**src/rtl/sfq_toggle_decoder.sv**
```systemverilog
// rtl/sfq_toggle_decoder.sv - recovers bits from toggle-encoded SFQ clock/data streams, packs words, flags violations
module sfq_toggle_decoder #(
    parameter int SYNC_STAGES = 2,
    parameter int HOLD_CYC    = 3,
    parameter int WORD_W      = 8,
    parameter int CNT_W       = 16
) (
    input  logic              clk,
    input  logic              rst_n,
    input  logic              sfq_clk,
    input  logic              sfq_data,
    input  logic              clr_cnt,
    output logic              bit_valid,
    output logic              bit_data,
    output logic              word_valid,
    output logic [WORD_W-1:0] word_data,
    output logic              word_err,
    output logic              err_timing,
    output logic              err_double,
    output logic [CNT_W-1:0]  timing_cnt,
    output logic [CNT_W-1:0]  double_cnt,
    output logic [CNT_W-1:0]  bit_cnt
);

    localparam int TMR_W = (HOLD_CYC > 0) ? $clog2(HOLD_CYC + 1) : 1;
    localparam int IDX_W = (WORD_W > 1) ? $clog2(WORD_W) : 1;

    typedef enum logic [1:0] {S_INIT, S_EMPTY, S_FULL} state_t;

    logic [SYNC_STAGES-1:0] clk_sync, data_sync;
    logic                   clk_prev, data_prev;
    logic                   clk_ev, data_ev;

    state_t           state, state_nxt;
    logic [TMR_W-1:0] timer, timer_nxt, timer_eff;
    logic             emit, emit_val, terr, derr;

    logic [IDX_W-1:0]  idx;
    logic [WORD_W-1:0] shadow, shadow_nxt;
    logic              err_acc, word_last;

    // Each toggle on either wire is one pulse; history flop turns edges into 1-cycle events
    always_ff @(posedge clk or negedge rst_n) begin
        if (!rst_n) begin
            clk_sync  <= '0;
            data_sync <= '0;
            clk_prev  <= 1'b0;
            data_prev <= 1'b0;
        end else begin
            clk_sync  <= {clk_sync[SYNC_STAGES-2:0], sfq_clk};
            data_sync <= {data_sync[SYNC_STAGES-2:0], sfq_data};
            clk_prev  <= clk_sync[SYNC_STAGES-1];
            data_prev <= data_sync[SYNC_STAGES-1];
        end
    end

    assign clk_ev  = clk_sync[SYNC_STAGES-1] ^ clk_prev;
    assign data_ev = data_sync[SYNC_STAGES-1] ^ data_prev;

    always_ff @(posedge clk or negedge rst_n) begin
        if (!rst_n) begin
            state <= S_INIT;
            timer <= '0;
        end else begin
            state <= state_nxt;
            timer <= timer_nxt;
        end
    end

    // Clock event is resolved first so a coincident data pulse lands in the new period
    always_comb begin
        state_nxt = state;
        timer_eff = timer;
        timer_nxt = (timer != '0) ? timer - 1'b1 : timer;
        emit      = 1'b0;
        emit_val  = 1'b0;
        terr      = 1'b0;
        derr      = 1'b0;
        if (clk_ev) begin
            emit      = (state != S_INIT);
            emit_val  = (state == S_FULL);
            state_nxt = S_EMPTY;
            timer_eff = TMR_W'(HOLD_CYC);
            timer_nxt = TMR_W'(HOLD_CYC);
        end
        if (data_ev) begin
            case (state_nxt)
                S_EMPTY: begin
                    state_nxt = S_FULL;
                    terr      = (timer_eff != '0);
                end
                S_FULL: begin
                    derr = 1'b1;
                    terr = (timer_eff != '0);
                end
                default: ;
            endcase
        end
    end

    assign word_last = (idx == IDX_W'(WORD_W - 1));

    always_comb begin
        shadow_nxt      = shadow;
        shadow_nxt[idx] = emit_val;
    end

    always_ff @(posedge clk or negedge rst_n) begin
        if (!rst_n) begin
            bit_valid  <= 1'b0;
            bit_data   <= 1'b0;
            err_timing <= 1'b0;
            err_double <= 1'b0;
            word_valid <= 1'b0;
            word_data  <= '0;
            word_err   <= 1'b0;
            idx        <= '0;
            shadow     <= '0;
            err_acc    <= 1'b0;
        end else begin
            bit_valid  <= emit;
            bit_data   <= emit_val;
            err_timing <= terr;
            err_double <= derr;
            word_valid <= 1'b0;
            word_err   <= 1'b0;
            // Errors strobing alongside word_valid belong to the following word
            if (emit && word_last) begin
                err_acc <= terr | derr;
            end else begin
                err_acc <= err_acc | terr | derr;
            end
            if (emit) begin
                shadow <= shadow_nxt;
                if (word_last) begin
                    idx        <= '0;
                    word_data  <= shadow_nxt;
                    word_valid <= 1'b1;
                    word_err   <= err_acc;
                end else begin
                    idx <= idx + 1'b1;
                end
            end
        end
    end

    always_ff @(posedge clk or negedge rst_n) begin
        if (!rst_n) begin
            timing_cnt <= '0;
            double_cnt <= '0;
            bit_cnt    <= '0;
        end else if (clr_cnt) begin
            timing_cnt <= '0;
            double_cnt <= '0;
            bit_cnt    <= '0;
        end else begin
            if (terr && (timing_cnt != '1)) timing_cnt <= timing_cnt + 1'b1;
            if (derr && (double_cnt != '1)) double_cnt <= double_cnt + 1'b1;
            if (emit && (bit_cnt != '1))    bit_cnt    <= bit_cnt + 1'b1;
        end
    end

endmodule

```
**config.mk**
```make
export PLATFORM = asap7
export DESIGN_NAME = sfq_toggle_decoder
export DESIGN_NICKNAME = d
export VERILOG_FILES = /design/src/rtl/sfq_toggle_decoder.sv
export SDC_FILE = /design/constraint.sdc
export NUM_CORES = 1
export LEC_CHECK = 0
export BUFFER_PORTS_ARGS = -buffer_cell BUFx3_ASAP7_75t_R
export CORE_MARGIN = 1.5
export CORE_UTILIZATION = 58
export CORNER = BC
export DETAILED_ROUTE_END_ITERATION = 16
export GPL_ROUTABILITY_DRIVEN = 0
export PLACE_DENSITY = 0.82
export SYNTH_ARGS = -nofsm -noshare
export SYNTH_HDL_FRONTEND = slang
export SYNTH_SLANG_ARGS = --single-unit
export TNS_END_PERCENT = 50
```
**constraint.sdc**
```tcl
# times in ps, capacitances in fF
create_clock -name clk -period 260 [get_ports clk]
set_input_delay 52 -clock clk [delete_from_list [all_inputs] [get_ports clk]]
set_output_delay 52 -clock clk [all_outputs]
set_load 5 [all_outputs]
```
==> results of run 1 <==
## timing repair
| item | CTS | global route |
|---|---|---|
| setup buffers | 0 | 0 |
| hold buffers | 2 | 0 |
| hold endpoints to repair | 2 | 0 |
## layer usage
| metal | GRT usage | vias up | wire length, um |
|---|---|---|---|
| M2 | 0.178 | 2324 | 409 |
| M7 | 0 | - | 0 |
| M4 | 0.0274 | 45 | 118 |
| M1 | - | 1593 | - |
| M5 | 0.0240 | 0 | 35 |
| M6 | 0 | 0 | 0 |
| M3 | 0.158 | 281 | 558 |
## logic make-up after synthesis
| kind of cell | count (synthesis) | synth area share |
|---|---|---|
| simple gates | 151 | 0.234 |
| buf+inv | 95 | 0.0786 |
| flops | 83 | 0.515 |
| compound gates | 68 | 0.124 |
| xor+xnor | 18 | 0.0473 |
| other cells | 1 | 0.000717 |
## sequential cells by signal, summed over array words and instances, names as in the netlist, 2 cells and up
register	cells
bit_cnt	16
double_cnt	16
timing_cnt	16
word_data	8
shadow	7
idx	3
clk_sync	2
data_sync	2
state	2
timer	2
## stage by stage
stage	total power (uW)	util	cells	cell area, sq um	worst slack, ps
global route	1150	0.722	648	73.6	22.6
detailed placement	843	0.706	630	72.0	35.6
finish	1110	0.722	648	73.6	27.2
floorplan	766	-	498	64.6	40.0
CTS	1110	0.722	648	73.6	30.0
global placement	836	0.706	630	72.0	40.4
## cells in the final DEF (no fill, tap or decap), types with 7 or more instances in the layout
cell type,netlist,layout
AND3x1,24,24
TIEHIx1,1,83
OR3x1,19,19
BUFx2,11,11
OA211x2,11,11
INVx1,78,78
OA21x2,8,8
DFFASRHQNx1,83,83
BUFx3,2,72
AOI21x1,7,7
OR4x1,15,15
NOR2x1,24,24
OR2x2,10,10
AND2x2,13,13
NAND2x1,20,20
OR5x1,9,9
XNOR2x2,15,15
AO21x1,27,27
OAI21x1,8,8
## synthesized netlist by cell type (all sizes together) (6+ instances only)
| cell type | instances |
|---|---|
| NAND2 | 20 |
| AOI21 | 7 |
| DFFASRHQN | 83 |
| OAI21 | 8 |
| OR5 | 9 |
| OR4 | 19 |
| OA21 | 8 |
| INV | 80 |
| BUF | 15 |
| AO21 | 27 |
| OA211 | 11 |
| NOR2 | 24 |
| AND3 | 24 |
| XNOR2 | 15 |
| AND4 | 6 |
| OR2 | 11 |
| OR3 | 20 |
| AND2 | 13 |
## report_power, final
group          switching (uW)  leakage (uW)  internal, uW
logic                     188        0.0255           155
clock network             174       0.00108           103
registers                67.2       0.00874           421
total                     429        0.0353           679
## worst max-delay path, cell delays in order (launching register included)
cell and delay [ps]:
DFFASRHQNx1 55, OR5x1 46, OR3x1 32, OA211x2 43, XNOR2x2 27, AND2x2 14
## cell type report
cell class,instances,area (sq um),area share
clock buffers,11,1.06,0.0145
multi-input cells,237,24.7,0.336
well taps,74,2.16,0.0293
repair buffers,75,6.59,0.0895
clock inverters,5,0.423,0.00574
tie cells,83,3.63,0.0493
inverters,80,3.53,0.0479
flip-flops and latches,83,31.5,0.427
## how the worst max path moves through the flow
stage | to | slack (ps)
final | timing_cnt[0] | 27
after global placement | timing_cnt[0] | 40
after CTS | timing_cnt[0] | 30
after global routing | timing_cnt[0] | 23
after detailed placement | timing_cnt[0] | 36
after floorplan | timing_cnt[2] | 40
==> parameters.txt, run 1 <==
Parameter                              Value

STA
  Setup Total Neg Slack    0 ps
  Final number of setup-violating endpoints    0
  Worst-case headroom to the max-slew limit    0.737
  RSZ-0062 raised after global routing    false
  Timing-limited maximum frequency    4.30 GHz
  Post-route clock period utilization    0.895
  Clock Skew    4.60 ps
  Final Hold Viols    0
  Min Clock Period, post-route    233 ps
  Actual slew at the worst max-slew pin    84.3 ps
  Final max-slew violation count    0
  Worst hold slack    4.61 ps

Setup path
  Element type at the critical path end    register
  CP startpoint    timing_cnt[10]
  Register-to-Register Setup Slack    27 ps
  Crit path launch type    register
  Number of cell instances on the worst register-to-register path    5
  CP Class    reg2reg
  Crit path max fanout    13
  Endpoint required time on the critical path    295 ps
  Reg-to-reg endpoint    timing_cnt[0]
  CP Data Arrival Time    268 ps
  Worst flop-to-flop path startpoint    timing_cnt[10]

Floorplan
  Die width    13.3 um
  Area of the placeable core    102 sq um
  Num rows    37
  Initial core utilization    0.599
  I/O pins    between 60 and 70
  Chip height    13.3 um
  Full die area    176 sq um

Synth
  Seq/Total Area, Yosys    0.515
  Ys Warns    1
  Post-Syn Area per Cell    0.147 sq um
  Post-synthesis instance total    between 400 and 500
  Post-Synthesis Cell Area    61.0 sq um
  Top cells by area, synth    DFFASRHQNx1 (52%), INVx1 (5.6%), XNOR2x2 (3.9%), AO21x1 (3.9%), AND3x1 (3.4%)
  Post-synth cell types    33
  Library cell occupying the most area in the post-synthesis netlist    DFFASRHQNx1
  Portion of synthesized cell area occupied by the leading cell type    0.515
  Most used flip-flop cell after synthesis    DFFASRHQNx1
  Synthesized flop and latch total    83
  Async set-reset flop share out of synthesis    1.00

Min path
  Class of the worst hold path    in2async

Pwr
  Cell area power density    approximately 15000 nW/um^2
  Leakage power    0.0353 uW
  Maximum ir drop on the vdd rail    ~11000 uV

Route
  Post-detailed-route wirelength per cell    1.73 um
  Via count    4243
  DRC violations left    0
  DRT antenna net count    0
  Detailed router's first-iteration violation count    131
  TritonRoute pass-1 iters    3
  Overall routed net length    1.12 mm
  Post-detailed-route via-to-cell ratio    6.55

CTS
  Num CTS Buffers    9
  Number of buffers on the longest clock path    2
  Number of gates resized after cts    0
  Clock slew seen by the registers of the worst setup and hold paths    31 ps
  CTS root buffer    BUFx2
  Clock tree from TritonCTS    done
  Later-pin clock latency in the skew report    49 ps
  H-tree levels    3
  Clk sink count    83

Place
  Half-perimeter wire length after placement    between 800 and 900 um
  IO buf count    66

Status
  Result of the run    finished clean

Final layout
  Area growth, synth to finish    20.6%
  Antenna cell count    0
  Share of final-layout standard cells stronger than drive strength 1    0.282
  Count of nets after finishing    approximately 570
  Filler cell count    545

Run
  Max Cap Viol    0

GRT
  Vias in the first global route    3925
  Wire length of the first global-routing pass    between 1.5 and 2 mm
  GRT Total Usage    0.0789
  Pin count of the biggest net entering global routing    between 50 and 60
  Total congestion overflow    0
(Power assumes the default switching activity.)
==> run 2, diff against run 1 <==
--- a/config.mk
+++ b/config.mk
@@ -6,12 +6,12 @@
 export NUM_CORES = 1
 export LEC_CHECK = 0
 export BUFFER_PORTS_ARGS = -buffer_cell BUFx3_ASAP7_75t_R
-export CORE_MARGIN = 1.5
-export CORE_UTILIZATION = 58
+export CORE_UTILIZATION = 55
 export CORNER = BC
 export DETAILED_ROUTE_END_ITERATION = 16
 export GPL_ROUTABILITY_DRIVEN = 0
-export PLACE_DENSITY = 0.82
+export PLACE_DENSITY = 0.78
+export SKIP_CTS_REPAIR_TIMING = 1
 export SYNTH_ARGS = -nofsm -noshare
 export SYNTH_HDL_FRONTEND = slang
 export SYNTH_SLANG_ARGS = --single-unit
==> parameters.txt, run 2 (same netlist as run 1, synthesis figures left out) <==
Parameter                              Value

Route
  Post-detailed-route wirelength per cell    1.67 um
  TritonRoute pass-1 iters    2
  Detailed router's first-iteration violation count    127
  Via count    4217
  Overall routed net length    between 1 and 1.5 mm
  DRC violations left    0
  DRT antenna net count    0
  Post-detailed-route via-to-cell ratio    6.51

Final layout
  Count of non-filler cells in the finished layout    648
  Share of final-layout standard cells stronger than drive strength 1    0.280
  Count of nets after finishing    573
  Biggest regs    bit_cnt: 16 flops, double_cnt: 16 flops, timing_cnt: 16 flops
  Antenna cell count    0
  Filler cell count    about 590
  Total area of multi-input combinational cells    24.7 sq um
  Sequential Area    ~31 sq um
  Most frequent cells in the layout    DFFASRHQNx1 (83), TIEHIx1 (83), INVx1 (78)
  Area growth, synth to finish    20.3%

CTS
  CTS root buffer    BUFx2
  Num CTS Buffers    9
  Clk sink count    83
  Clock tree from TritonCTS    done
  Clock slew seen by the registers of the worst setup and hold paths    28 ps
  H-tree levels    3
  Later-pin clock latency in the skew report    48 ps
  Number of buffers on the longest clock path    2

Pwr
  Leakage power    0.0351 uW
  Cell area power density    14700 nW/um^2
  Maximum ir drop on the vdd rail    10500 uV

STA
  Actual slew at the worst max-slew pin    around 120 ps
  Min Clock Period, post-route    around 230 ps
  Clock Skew    4.70 ps
  Setup Total Neg Slack    0 ps
  Final Hold Viols    0
  Timing-limited maximum frequency    4.34 GHz
  RSZ-0062 raised after global routing    false
  Final max-slew violation count    0
  Worst-case headroom to the max-slew limit    0.627
  Post-route clock period utilization    0.886
  Final number of setup-violating endpoints    0

Min path
  Class of the worst hold path    in2async

Setup path
  Crit path max fanout    13
  Endpoint required time on the critical path    about 300 ps
  Worst path top cell family by delay    simple AND/OR/NAND/NOR gates
  Number of cell instances on the worst register-to-register path    5
  Crit path launch type    register
  Maximum single-stage delay on the critical path    between 50 and 60 ps
  Element type at the critical path end    register
  CP Data Arrival Time    265 ps
  Slowest library cell on the worst path    DFFASRHQNx1
  Worst path bufs/invs    0
  Path length in cells of the critical path    5
  Cells traversed along the worst timing path    OR5x1 > OR3x1 > OA211x2 > XNOR2x2 > AND2x2
  CP Class    reg2reg

Floorplan
  Full die area    about 160 sq um
  I/O pins    67
  Chip height    12.5 um
  Die width    between 10 and 15 um
  Initial core utilization    0.568
  Num rows    38
  Area of the placeable core    around 110 sq um

Status
  Result of the run    finished clean

Run
  Max Cap Viol    0

GRT
  Vias in the first global route    about 3.8k
  Pin count of the biggest net entering global routing    43
  Wire length of the first global-routing pass    1.76 mm
  Total congestion overflow    0
  GRT Total Usage    0.0864

Place
  IO buf count    66
  Half-perimeter wire length after placement    just over 800 um
  Placed insts    631
-- run 2: changes by cell type in the layout (fill, tap and decap cells not counted) --
cell | before | now
BUFx3 | 72 | 70
INVx4 | 2 | 1
INVx3 | 2 | 3
BUFx8 | 1 | 0
INVx5 | 1 | 0
BUFx2 | 11 | 12
BUFx6f | 1 | 2
-- run 2: metal layers --
layer	global-route usage	routed length [um]	up-vias
M1	-	-	1590
M2	0.195	384	2302
M3	0.174	538	279
M4	0.0263	120	46
M5	0.0312	40	0
M6	0	0	0
M7	0	0	-
-- run 2: power by group --
group          switching (uW)  internal (uW)
Clock                     164           86.2
Combinational             185            153
Sequential               66.3            421
Total                     416            660
-- run 2: final cells by class --
class	instances	share of cell area
sequential	83	0.429
multi-input combinational	237	0.337
timing repair buffer	74	0.0894
tie	83	0.0495
inverter	80	0.0481
tap	76	0.0302
clock buffer	11	0.0131
clock inverter	4	0.00417
-- run 2: through the flow --
stage | setup slack, ps | area (sq um) | hold WS (ps) | utilization | total power, uW
detailed placement | 35.7 | 72.0 | 31.1 | 0.670 | 838
finish | 29.6 | 73.4 | 4.41 | 0.683 | 1080
CTS | 31.8 | 73.3 | -2.52 | 0.682 | 1080
global placement | 40.0 | 72.0 | 31.0 | 0.670 | 832
global route | 27.0 | 73.4 | 3.90 | 0.683 | 1110
floorplan | 40.0 | 64.6 | 30.8 | - | 766
-- run 2: final timing paths --
kind,to,start,slack [ps]
setup / recovery,timing_cnt[0],timing_cnt[10],30
min in group clk,clk_sync[0],sfq_clk,11
hold / removal,double_cnt[15],rst_n,4
hold reg to reg,clk_sync[1],clk_sync[0],32
setup reg to reg,timing_cnt[0],timing_cnt[10],30
max in group asynchronous,bit_cnt[7],rst_n,188
